[src/rtl/triangle_vertex_unpacker.sv]
// triangle_vertex_unpacker: captures one packed 3-vertex triangle, streams its vertices, then its x/y bbox.
// Optional build macro DEGEN_CULL_EN drops triangles in which two vertices share the same (x,y).

module tvu_vertex_unpack #(
  parameter  int COORD_W = 16,
  parameter  int COLOR_W = 8,
  localparam int VTX_W   = 3*COORD_W + COLOR_W
) (
  input  logic [VTX_W-1:0]   vtx,
  output logic [COORD_W-1:0] x,
  output logic [COORD_W-1:0] y,
  output logic [COORD_W-1:0] z,
  output logic [COLOR_W-1:0] color
);
  assign x     = vtx[VTX_W-1 -: COORD_W];
  assign y     = vtx[VTX_W-COORD_W-1 -: COORD_W];
  assign z     = vtx[COLOR_W +: COORD_W];
  assign color = vtx[COLOR_W-1:0];
endmodule

module triangle_vertex_unpacker #(
  parameter  int COORD_W = 16,
  parameter  int COLOR_W = 8,
  parameter  int CNT_W   = 16,
  localparam int VTX_W   = 3*COORD_W + COLOR_W,
  localparam int TRI_W   = 3*VTX_W
) (
  input  logic               clk,
  input  logic               n_rst,
  input  logic [TRI_W-1:0]   texel_buffer,
  input  logic               texel_ready,
  output logic               texel_read,
  output logic [COORD_W-1:0] vtx_x,
  output logic [COORD_W-1:0] vtx_y,
  output logic [COORD_W-1:0] vtx_z,
  output logic [COLOR_W-1:0] vtx_color,
  output logic [1:0]         vtx_idx,
  output logic               vtx_valid,
  input  logic               vtx_ready,
  output logic [COORD_W-1:0] bbox_xmin,
  output logic [COORD_W-1:0] bbox_xmax,
  output logic [COORD_W-1:0] bbox_ymin,
  output logic [COORD_W-1:0] bbox_ymax,
  output logic               bbox_valid,
  input  logic               bbox_ready,
  output logic [CNT_W-1:0]   tri_count,
  output logic [CNT_W-1:0]   cull_count
);
  localparam int NUM_VTX = 3;

  typedef enum logic [1:0] {IDLE, CHECK, EMIT, BBOX} state_t;

  typedef struct packed {
    logic [COORD_W-1:0] xmin;
    logic [COORD_W-1:0] xmax;
    logic [COORD_W-1:0] ymin;
    logic [COORD_W-1:0] ymax;
  } bbox_t;

  state_t state, state_n;
  logic [TRI_W-1:0] tri_q;
  logic [1:0]       idx;
  bbox_t            bbox_d, bbox_q;
  logic [CNT_W-1:0] tri_q_cnt;
  logic             degen;

  logic [NUM_VTX-1:0][COORD_W-1:0] vx, vy, vz;
  logic [NUM_VTX-1:0][COLOR_W-1:0] vc;

  for (genvar k = 0; k < NUM_VTX; k++) begin : g_vtx
    tvu_vertex_unpack #(.COORD_W(COORD_W), .COLOR_W(COLOR_W)) u_unpack (
      .vtx  (tri_q[VTX_W*k +: VTX_W]),
      .x    (vx[k]),
      .y    (vy[k]),
      .z    (vz[k]),
      .color(vc[k])
    );
  end

  function automatic logic [COORD_W-1:0] min3(input logic [COORD_W-1:0] a, b, c);
    logic [COORD_W-1:0] m;
    m = (a < b) ? a : b;
    return (c < m) ? c : m;
  endfunction

  function automatic logic [COORD_W-1:0] max3(input logic [COORD_W-1:0] a, b, c);
    logic [COORD_W-1:0] m;
    m = (a > b) ? a : b;
    return (c > m) ? c : m;
  endfunction

  always_comb begin
    bbox_d.xmin = min3(vx[0], vx[1], vx[2]);
    bbox_d.xmax = max3(vx[0], vx[1], vx[2]);
    bbox_d.ymin = min3(vy[0], vy[1], vy[2]);
    bbox_d.ymax = max3(vy[0], vy[1], vy[2]);
  end

`ifdef DEGEN_CULL_EN
  assign degen = ({vx[0], vy[0]} == {vx[1], vy[1]}) ||
                 ({vx[0], vy[0]} == {vx[2], vy[2]}) ||
                 ({vx[1], vy[1]} == {vx[2], vy[2]});
`else
  assign degen = 1'b0;
`endif

  always_ff @(posedge clk or negedge n_rst) begin
    if (!n_rst) state <= IDLE;
    else        state <= state_n;
  end

  always_comb begin
    state_n    = state;
    texel_read = 1'b0;
    vtx_valid  = 1'b0;
    bbox_valid = 1'b0;
    case (state)
      IDLE:  if (texel_ready) state_n = CHECK;
      CHECK: begin
        texel_read = 1'b1;
        state_n    = degen ? IDLE : EMIT;
      end
      EMIT: begin
        vtx_valid = 1'b1;
        if (vtx_ready && idx == 2'd2) state_n = BBOX;
      end
      BBOX: begin
        bbox_valid = 1'b1;
        if (bbox_ready) state_n = IDLE;
      end
      default: state_n = IDLE;
    endcase
  end

  // bbox is registered on CHECK->EMIT so it stays stable through EMIT/BBOX and holds afterwards
  always_ff @(posedge clk or negedge n_rst) begin
    if (!n_rst) begin
      tri_q     <= '0;
      idx       <= '0;
      bbox_q    <= '0;
      tri_q_cnt <= '0;
    end else begin
      if (state == IDLE && texel_ready) tri_q <= texel_buffer;
      if (state == CHECK) begin
        idx <= '0;
        if (state_n == EMIT) bbox_q <= bbox_d;
      end
      if (vtx_valid && vtx_ready) idx <= (idx == 2'd2) ? 2'd0 : idx + 2'd1;
      if (bbox_valid && bbox_ready) tri_q_cnt <= tri_q_cnt + CNT_W'(1);
    end
  end

`ifdef DEGEN_CULL_EN
  logic [CNT_W-1:0] cull_q;
  always_ff @(posedge clk or negedge n_rst) begin
    if (!n_rst)                     cull_q <= '0;
    else if (state == CHECK && degen) cull_q <= cull_q + CNT_W'(1);
  end
  assign cull_count = cull_q;
`else
  assign cull_count = '0;
`endif

  logic [COORD_W-1:0] sel_x, sel_y, sel_z;
  logic [COLOR_W-1:0] sel_c;

  always_comb begin
    sel_x = '0;
    sel_y = '0;
    sel_z = '0;
    sel_c = '0;
    case (idx)
      2'd0: begin sel_x = vx[0]; sel_y = vy[0]; sel_z = vz[0]; sel_c = vc[0]; end
      2'd1: begin sel_x = vx[1]; sel_y = vy[1]; sel_z = vz[1]; sel_c = vc[1]; end
      2'd2: begin sel_x = vx[2]; sel_y = vy[2]; sel_z = vz[2]; sel_c = vc[2]; end
      default: ;
    endcase
  end

  assign vtx_x     = vtx_valid ? sel_x : '0;
  assign vtx_y     = vtx_valid ? sel_y : '0;
  assign vtx_z     = vtx_valid ? sel_z : '0;
  assign vtx_color = vtx_valid ? sel_c : '0;
  assign vtx_idx   = vtx_valid ? idx   : 2'd0;

  assign bbox_xmin = bbox_q.xmin;
  assign bbox_xmax = bbox_q.xmax;
  assign bbox_ymin = bbox_q.ymin;
  assign bbox_ymax = bbox_q.ymax;
  assign tri_count = tri_q_cnt;
endmodule

[config.mk]
export PLATFORM = ihp-sg13g2
export DESIGN_NAME = triangle_vertex_unpacker
export DESIGN_NICKNAME = d
export VERILOG_FILES = /design/src/rtl/triangle_vertex_unpacker.sv
export SDC_FILE = /design/constraint.sdc
export NUM_CORES = 1
export LEC_CHECK = 0
export BUFFER_PORTS_ARGS = -buffer_cell sg13g2_buf_4
export CORE_ASPECT_RATIO = 1.5
export CORE_MARGIN = 20
export CORE_UTILIZATION = 46
export DETAILED_ROUTE_END_ITERATION = 7
export MAX_ROUTING_LAYER = Metal4
export PLACE_DENSITY = 0.68
export SLEW_MARGIN = 20
export SYNTH_ARGS = -nofsm -noshare
export SYNTH_HDL_FRONTEND = slang
export SYNTH_SLANG_ARGS = --single-unit
[constraint.sdc]
create_clock -name clk -period 3.6 [get_ports clk]
set_input_delay 0.72 -clock clk [delete_from_list [all_inputs] [get_ports clk]]
set_output_delay 0.72 -clock clk [all_outputs]
set_load 0.005 [all_outputs]
# Yosys cells after proc, flatten, opt, wreduce, memory -nomap -nowiden
# Cells that the tools add are included.
[classes] n_addsub=2 n_lt_le_gt_ge=8 eq_ne=6 muxes=27 reduce_logical=8
[op_table] operator="$mux W16" count=11
[op_table] operator="$pmux W16 S3" count=3
[op_table] operator="$gt A16 B16 Y1" count=4
[op_table] operator="$lt A16 B16 Y1" count=4
[op_table] operator="$pmux W8 S3" count=1
[op_table] operator="$add A16 B1 Y16 const B" count=1
[op_table] operator="$mux W2" count=7
[op_table] operator="$eq A2 B2 Y1 const B" count=4
[op_table] operator="$mux W8" count=1
[op_table] operator="$pmux W2 S4" count=1
[op_table] operator="$eq A2 B1 Y1 const B" count=2
[op_table] operator="$logic_and A1 B1 Y1" count=4
[op_table] operator="$logic_not A2 Y1" count=2
[op_table] operator="$mux W1" count=3
[op_table] operator="$add A2 B1 Y2 const B" count=1
[op_table] operator="$reduce_and A2 Y1" count=1
[op_table] operator="$reduce_bool A2 Y1" count=1
[word_totals] register_bits=252 in_bits=173 out_inout_bits=157 word_cells=59

# Longest topological paths before layout
# Gate-level depths: netlist (run 1).
[depth] word_depth=6 ltp_mapped=22 mapped_depth_nobuf=13

# Hierarchy
# A second synthesis (run 1) with hierarchy kept.
[hier_totals] hier_cells=1907 hier_area_um2=30785.0
[by_module_without_submodules] mod="triangle_vertex_unpacker" instances=1 cells_each=1739 area_each_um2=29565.7 seq_area_each_um2=12345.2
[by_module_without_submodules] mod="tvu_vertex_unpack" instances=3 cells_each=56 area_each_um2=406.4 seq_area_each_um2=0.0

# Worst setup path after synthesis (run 1)
# No wires, ideal clock.
[synth_timing] kind="reg2reg" from="register tri_q[48]" to="register bbox_q, in the netlist bbox_xmax[10]" setup_ns=0.122 arrival_ns=2.440 required_ns=3.478 path_slack_ns=1.038 stages_incl_launch_ff=20 n_path_buf=7 period_less_slack_ns=2.562 cell_sequence="dfrbpq_1 buf_8 nor2b_2 a221oi_1 a221oi_1 or3_1 buf_8 a22oi_1 buf_4 buf_16 buf_4 mux2_1 a221oi_1 nand4_1 or4_1 o21ai_1 buf_8 buf_8 mux2_1 mux2_1"
[synth_between] elab_chain_len=4
[synth_lines] item="start, declared" line_no="61" text="logic [TRI_W-1:0] tri_q;"
[synth_lines] item="start signal, assigned" line_no="143" text="if (state == IDLE && texel_ready) tri_q <= texel_buffer;"
[synth_lines] item="$gt A16 B16 Y1" line_no="88" text="m = (a > b) ? a : b;"
[synth_lines] item="$mux W16 (*)" line_no="88"
[synth_lines] item="$gt A16 B16 Y1" line_no="89" text="return (c > m) ? c : m;"
[synth_lines] item="$mux W16 (*)" line_no="89"
[synth_lines] item="end signal, assigned" line_no="146" text="if (state_n == EMIT) bbox_q <= bbox_d;"
[synth_lines] item="end, declared" line_no="63" text="bbox_t bbox_d, bbox_q;"
# Every way passes the cells marked *; elsewhere a longest branch is shown, timed or not.
# A chain may end at the register's enable or synchronous reset.

# Worst setup path after layout (run 1)
[layout_timing] from="register tri_q[48]" to="register bbox_q, in the netlist bbox_xmin[0]"
[layout_between] elab_chain_len=4
[layout_lines] item="$lt A16 B16 Y1" line_no="82" text="m = (a < b) ? a : b;"
[layout_lines] item="$mux W16 (*)" line_no="82"
[layout_lines] item="$lt A16 B16 Y1" line_no="83" text="return (c < m) ? c : m;"
[layout_lines] item="$mux W16 (*)" line_no="83"
# Marks and branches as above.

==> results.yml, run 1 <==
critical_path:
  critPathLaunchType: "flip-flop"
  critPathBufInv: 4
  arrival_ns: 3.42
  rr_worst_depth: 17
  worstReg2RegEnd: "bbox_xmin[0]"
  crit_type: "reg -> reg"
  slowest_stage: "or3_1"
  path_delay_family: "compound AO/OA/AOI/OAI gates"
  rrSetupSlack_ns: 0.33
  r2r_start: "tri_q[48]"
  max_stage_delay_ns: 0.26
  cp_max_fo: 8
  cp_common_cell: "a221oi_1"
  crit_path_end_kind: "flip-flop"
  required_ns: 3.74
  crit_chain: "nor2b_2 > a221oi_1 > a221oi_1 > or3_1 > a22oi_1 > buf_2 > buf_1 > buf_2 > mux2_1 > a221oi_1 > o21ai_1 > a221oi_1 > o21ai_1 > a21o_1 > buf_2 > mux2_1 > mux2_1"
timing:
  rsz0062_at_grt: "false"
  slew_headroom_pct: 80.8
  fin_tns_setup_ns: 0
  worst_pin_slew_ns: 0.481
  max_freq_mhz: 306
  finalCritPeriodShare_pct: 90.9
  min_period_ns: 3.27
  slew_violations: 0
  drv_fanout: 0
  setup_viol: 0
  clock_skew_ns: 0.00639
  postLayoutSetupSlackWorst_ns: 0.327
  hold_viol: 0
placed_design:
  place_hpwl_mm: 57.6
  pre_cts_slack_ns: 0.330
  portBuffers: 313
  place.gp.congestion: 0.700
  dpl_cell_area_um2: 33000
yosys:
  synth_flop_cell: "dfrbpq_1"
  synth-simple-area-share_pct: 13.1
  synth-seq-cells: 252
  ys_seq_area_share_pct: 41.9
  synth_comb_area_leader: "multiplexers"
  synth_mux_area_share_pct: 21.2
  avgSynthCellArea_um2: 17.2
  ys.warnings.count: 1
  syn_inst: 1714
  synth_cell_types: 39
  synthTopCellsByArea: "dfrbpq_1 (42%), mux2_1 (21%), o21ai_1 (3.7%)"
  synth_area_um2: 29500
  yosysTopAreaCell: "dfrbpq_1"
  yosys.area.top_type_share_pct: 41.9
  synth_xor_xnor_area_share_pct: 3.10
  synth_compound_area_share_pct: 10.4
clock_network:
  clockBufferDepth: 3
  cts.repair.resized: 0
  cts_tree: "built"
  clock_sinks: 252
  h-tree-depth: 3
  cts_root_buf: "buf_16"
  clkSlewWorstSetupHoldPaths_ns: 0.02
  numCtsBuffers: 41
  clock_latency_ns: 0.27
global_route:
  grt_use_metal2_pct: 28.5
  grt_usage_pct: 14.4
  grt.busiest_layer: "Metal2"
  overflow: 0
  grt_max_degree: 9
  grtUsagemetal4_pct: 0.752
  antenna_found_initial: 0
  grt_pass1_vias: 13700
  grt_pass1_wl_mm: 103
  grt.metal3_usage_pct: 14.2
min_path:
  hold_path.class: "reg -> reg"
  hp-start: "bbox_xmax[11]"
  whs_path_depth: 2
  hold_end: "bbox_xmax[11]"
floorplan:
  n_tap_cell: 0
  rows: 81
  coreArea_um2: 63200
  die-area_um2: 86400
  pin_count: 330
  start_util_pct: 46.7
  dieWidth_um: 247
  die_h_um: 350
final_layout:
  final_nets: 2221
  final_common_cell: "mux2_1"
  final_cell_area_um2: 34900
  syn_to_final_growth_pct: 18.2
  final_cell_mix: "mux2_1 (344), buf_4 (314), dfrbpq_1 (252)"
  drive_gt1_share_pct: 18.7
  diodes: 0
job:
  cap_viol_max_count: 0
routing:
  drc_errors: 0
  firstDrtPassIters: 5
  ant_nets: 0
  num_vias: 13600
  routed_wl_mm: 69.9
  via_per_inst: 6.66
  drt_iter0_markers: 843
  wl_per_cell_um: 34.2
outcome:
  status: "complete, no violations"
-- metal layers --
layer	up-vias	routed length [um]
Metal1	6738	-
Metal2	6382	38600
Metal3	518	27000
Metal4	0	4330
Metal5	-	0
-- metrics by stage --
stage,instances,utilization (%),hold WS (ns)
after global routing,2047,55.2,0.304
after CTS,2046,55.2,0.286
after floorplan,1729,-,0.268
after detailed placement,2004,52.2,0.279
final,2047,55.2,0.283
after global placement,2004,52.2,0.273
-- cell type report --
| class | count | area (um2) |
|---|---|---|
| fillers | 3434 | 28300 |
| multi-input cells | 1149 | 14100 |
| flip-flops and latches | 252 | 12300 |
| repair buffers | 502 | 5960 |
| clock buffers | 41 | 1860 |
| inverters | 86 | 474 |
| tie cells | 16 | 116 |
| clock inverters | 1 | 10.9 |
-- synthesized netlist by cell type, drive strengths merged (3+ instances only) --
cell and number:
xor2 23, or2 6, nand4 17, nor2b 22, a221oi 32, a22oi 78
nand2b 41, and3 8, or3 3, nor3 18, nor2 128, and2 17
a21o 17, buf 226, dfrbpq 252, and4 6, nand3 25, o21ai 120
nor4 14, nand3b 9, a21oi 49, mux2 345, xnor2 40, or4 11
nand2 120, inv 86
-- how the worst max path moves through the flow --
stage                     depth (start not counted)  slack, ns            end       start
after detailed placement                         17       0.33   bbox_xmax[1]   tri_q[48]
after CTS                                        15       0.30   bbox_xmax[1]  tri_q[104]
after global placement                           17       0.39   bbox_xmax[0]   tri_q[48]
after floorplan                                  19       1.04  bbox_xmax[10]   tri_q[48]
after global routing                             17       0.07   bbox_xmin[7]  tri_q[107]
final                                            17       0.33   bbox_xmin[0]   tri_q[48]
-- worst min-delay path: cells and delay by family (launching register included) --
family	cells	cell delay [ns]
compound gates	1	0.04
flops	1	0.18
simple gates	1	0.04
-- kinds of logic (layout without fill, tap and decap cells) --
kind of cell | Yosys count | in the layout
AO/OA/AOI/OAI | 296 | 296
other | 1 | 16
XOR/XNOR | 63 | 63
AND/OR/NAND/NOR | 445 | 445
multiplexers | 345 | 345
buffers and inverters | 312 | 630
flip-flops | 252 | 252
-- timing repair --
item                                    CTS  global route
setup buffers                             0             1
hold buffers                              0             0
endpoints found under the setup margin    0             7
endpoints found under the hold margin     0             0
-- sequential cells by signal, summed over array words and instances (netlist names) --
| signal | count |
|---|---|
| tri_count | 16 |
| bbox_ymin | 16 |
| tri_q | 168 |
| bbox_xmin | 16 |
| state | 2 |
| bbox_ymax | 16 |
| bbox_xmax | 16 |
| idx | 2 |
Power of run 1 is not shown: default switching activity piles up to over one toggle a cycle in this logic, so the estimate is an artifact.
==> inputs of run 2 (changes only) <==
--- a/config.mk
+++ b/config.mk
@@ -10,7 +10,6 @@
 export CORE_MARGIN = 20
 export CORE_UTILIZATION = 46
 export DETAILED_ROUTE_END_ITERATION = 7
-export MAX_ROUTING_LAYER = Metal4
 export PLACE_DENSITY = 0.68
 export SLEW_MARGIN = 20
 export SYNTH_ARGS = -nofsm -noshare
==> results.yml, run 2 (synthesis gave the netlist of run 1 again) <==
outcome:
  status: "complete, no violations"
floorplan:
  die-area_um2: 86400
  die_h_um: 350
  dieWidth_um: 247
  n_tap_cell: 0
  pin_count: 330
  start_util_pct: 46.7
  rows: 81
  coreArea_um2: 63200
placed_design:
  pre_cts_slack_ns: 0.330
  place.gp.congestion: 0.561
  dpl_cell_area_um2: 33000
  portBuffers: 313
  place_hpwl_mm: 57.6
timing:
  rsz0062_at_grt: "false"
  drv_fanout: 0
  postLayoutSetupSlackWorst_ns: 0.346
  setup_viol: 0
  hold_viol: 0
  min_period_ns: 3.25
  clock_skew_ns: 0.00685
  worst_pin_slew_ns: 0.469
  slew_headroom_pct: 81.3
  max_freq_mhz: 307
  fin_tns_setup_ns: 0
  slew_violations: 0
  finalCritPeriodShare_pct: 90.4
min_path:
  whs_path_depth: 2
  hold_path.class: "reg -> reg"
  hold_end: "bbox_xmax[11]"
  hp-start: "bbox_xmax[11]"
clock_network:
  clkSlewWorstSetupHoldPaths_ns: 0.02
  cts_tree: "built"
  cts_setup_buffers: 0
  clock_latency_ns: 0.27
  h-tree-depth: 3
  numCtsBuffers: 41
  cts.repair.resized: 0
  cts_root_buf: "buf_16"
  clockBufferDepth: 3
  clock_sinks: 252
  holdBufCountCts: 0
critical_path:
  cp_max_fo: 8
  required_ns: 3.74
  arrival_ns: 3.40
  rr_worst_depth: 17
  critPathLaunchType: "flip-flop"
  rrSetupSlack_ns: 0.35
  worstSetupStartpoint: "tri_q[48]"
  worstReg2RegEnd: "bbox_xmin[7]"
  crit_path_end_kind: "flip-flop"
  r2r_start: "tri_q[48]"
  crit_type: "reg -> reg"
final_layout:
  final_nets: 2221
  fill_cells: 3433
  fin_util_pct: 55.2
  drive_gt1_share_pct: 18.7
  syn_to_final_growth_pct: 18.2
  final_common_cell: "mux2_1"
  largest_reg_flops: 168
  top_register: "tri_q"
  final_cell_mix: "mux2_1 (344), buf_4 (314), dfrbpq_1 (252)"
  diodes: 0
  final_cell_area_um2: 34900
routing:
  wl_per_cell_um: 34.1
  drc_errors: 0
  firstDrtPassIters: 5
  ant_nets: 0
  num_vias: 13600
  via_per_inst: 6.63
  routed_wl_mm: 69.9
  drt_iter0_markers: 863
global_route:
  overflow: 0
  grt_pass1_wl_mm: 103
  grt_max_degree: 9
  antenna_found_initial: 0
  grt_pass1_vias: 13600
  grt_usage_pct: 10.4
job:
  cap_viol_max_count: 0
[run 2: cell counts in the layout (fill, tap and decap cells not counted)]
No cell type changed its count.
[run 2: per-layer routing]
layer   global-route usage, %  routed length (um)  part of all wire [%]
Metal2                   28.7               38900                    56
Metal3                   14.2               26800                    38
Metal4                  0.586                4150                   5.9
Metal5                      0                  44                 0.063
[run 2: per-stage QoR]
step / cells / hold slack (ns)
2_1_floorplan: 1729 / 0.268
3_3_place_gp: 2004 / 0.273
3_5_place_dp: 2004 / 0.279
4_1_cts: 2046 / 0.286
5_1_grt: 2047 / 0.304
6_report: 2047 / 0.284
[run 2: area by class of cell]
type                    instances  area (um2)  share of cell area (%)
clock buffers                  41        1860                    5.33
clock inverters                 1        10.9                  0.0312
inverters                      86         474                    1.36
multi-input cells            1149       14100                    40.5
flip-flops and latches        252       12300                    35.4
tie cells                      16         116                   0.333
repair buffers                502        5960                    17.1
[run 2: worst max-delay path: stages (launching register included)]
cell and delay, ns:
dfrbpq_1 0.24, nor2b_2 0.12, a221oi_1 0.14, a221oi_1 0.13, or3_1 0.26, a22oi_1 0.14
buf_2 0.16, buf_1 0.20, buf_2 0.19, mux2_1 0.23, a221oi_1 0.20, o21ai_1 0.10
a221oi_1 0.22, o21ai_1 0.16, a21o_1 0.21, buf_2 0.17, mux2_1 0.15, mux2_1 0.11
[run 2: worst max path at each step]
stage               slack [ns]  cells past startpoint       endpoint
finish                    0.35                     17   bbox_xmin[7]
global route              0.07                     17   bbox_xmin[7]
CTS                       0.30                     15   bbox_xmax[1]
detailed placement        0.33                     17   bbox_xmax[1]
global placement          0.39                     17   bbox_xmax[0]
floorplan                 1.04                     19  bbox_xmax[10]
Power of run 2 is left out for the same reason.
==> inputs of run 3 (changes only) <==
--- a/config.mk
+++ b/config.mk
@@ -7,7 +7,7 @@
 export LEC_CHECK = 0
 export BUFFER_PORTS_ARGS = -buffer_cell sg13g2_buf_4
 export CORE_ASPECT_RATIO = 1.5
-export CORE_MARGIN = 20
+export CORE_MARGIN = 24
 export CORE_UTILIZATION = 46
 export DETAILED_ROUTE_END_ITERATION = 7
 export PLACE_DENSITY = 0.68
==> results.yml, run 3 (synthesis gave the netlist of run 1 again) <==
global_route:
  grt_usage_pct: 10.2
  grt_max_degree: 9
  overflow: 0
  grt_pass1_wl_mm: 106
  grt_pass1_vias: 13800
  antenna_found_initial: 0
critical_path:
  cp_max_fo: 8
  path_delay_family: "buffers and inverters"
  critPathBufInv: 5
  slowest_stage: "or3_1"
  crit_path_end_kind: "flip-flop"
  crit_chain: "inv_1 > a221oi_1 > a221oi_1 > or3_1 > a22oi_1 > buf_1 > buf_1 > buf_1 > mux2_1 > nor2_1 > nor4_1 > nand4_1 > or4_1 > o21ai_1 > buf_1 > mux2_1 > mux2_1"
  cp_common_cell: "buf_1"
  crit_type: "reg -> reg"
  critPathLaunchType: "flip-flop"
  arrival_ns: 3.48
  required_ns: 3.75
  max_stage_delay_ns: 0.27
routing:
  ant_nets: 0
  drt_iter0_markers: 772
  wl_per_cell_um: 35.2
  num_vias: 13600
  routed_wl_mm: 72.1
  via_per_inst: 6.63
  drc_errors: 0
  firstDrtPassIters: 5
clock_network:
  h-tree-depth: 3
  cts_setup_buffers: 0
  clock_sinks: 252
  numCtsBuffers: 41
  clkSlewWorstSetupHoldPaths_ns: 0.02
  cts_tree: "built"
  clockBufferDepth: 3
  cts_root_buf: "buf_16"
  clock_latency_ns: 0.27
floorplan:
  n_tap_cell: 0
  pin_count: 330
  coreArea_um2: 63200
  rows: 81
  start_util_pct: 46.7
  die_h_um: 358
  dieWidth_um: 255
  die-area_um2: 91200
timing:
  min_period_ns: 3.33
  worst_pin_slew_ns: 0.557
  drv_fanout: 0
  rsz0062_at_grt: "false"
  slew_violations: 0
  finalCritPeriodShare_pct: 92.6
  max_freq_mhz: 300
  hold_viol: 0
  slew_headroom_pct: 77.8
  setup_viol: 0
  clock_skew_ns: 0.00726
  fin_tns_setup_ns: 0
final_layout:
  final_cell_area_um2: 34900
  syn_to_final_growth_pct: 18.2
  top_register: "tri_q"
  final_cell_mix: "mux2_1 (344), buf_4 (314), dfrbpq_1 (252)"
  largest_reg_flops: 168
  diodes: 0
  final_common_cell: "mux2_1"
  final_nets: 2220
  drive_gt1_share_pct: 18.6
placed_design:
  portBuffers: 313
  place.gp.congestion: 0.592
  dpl_cell_area_um2: 33000
  place_hpwl_mm: 59.5
outcome:
  status: "complete, no violations"
min_path:
  hold_path.class: "reg -> reg"
job:
  cap_viol_max_count: 0
[run 3: final cells by class]
class	count	area (um2)
timing repair buffer	501	5950
clock inverter	1	10.9
multi-input combinational	1149	14100
inverter	86	474
sequential	252	12300
clock buffer	41	1860
fill	3389	28300
tie	16	116
[run 3: stage by stage]
stage	setup WS, ns	utilization (%)	std cells	hold WS, ns
2_1_floorplan	1.04	-	1729	0.268
3_3_place_gp	0.379	52.2	2004	0.274
3_5_place_dp	0.304	52.2	2004	0.280
4_1_cts	0.257	55.2	2046	0.288
5_1_grt	0.0326	55.2	2046	0.299
6_report	0.266	55.2	2046	0.285
[run 3: repair_timing]
| item | CTS | global route |
|---|---|---|
| resized for setup | 0 | 0 |
| hold buffers | 0 | 0 |
| setup endpoints to repair | 0 | 1 |
[run 3: worst min-delay path: cells and delay by family, from the launching register on]
kind	cells	cell delay, ns
flip-flops	1	0.17
AO/OA/AOI/OAI	1	0.04
AND/OR/NAND/NOR	1	0.04
[run 3: worst paths after layout]
kind	endpoint	slack [ns]	depth (start not counted)	from
min	bbox_ymin[3]	0.28	2	bbox_ymin[3]
min reg2reg	bbox_ymin[3]	0.28	2	bbox_ymin[3]
max reg2reg	bbox_xmax[1]	0.27	17	tri_q[99]
max	bbox_xmax[1]	0.27	17	tri_q[99]
min in group asynchronous	tri_count[8]	0.84	2	n_rst
max in group asynchronous	tri_q[66]	1.95	5	n_rst
[run 3: routing by layer]
metal | track usage, % | wire, um
Metal3 | 15.3 | 30700
Metal5 | 0 | 70
Metal4 | 0.866 | 4630
Metal2 | 25.9 | 36700
Power of run 3 is left out for the same reason.
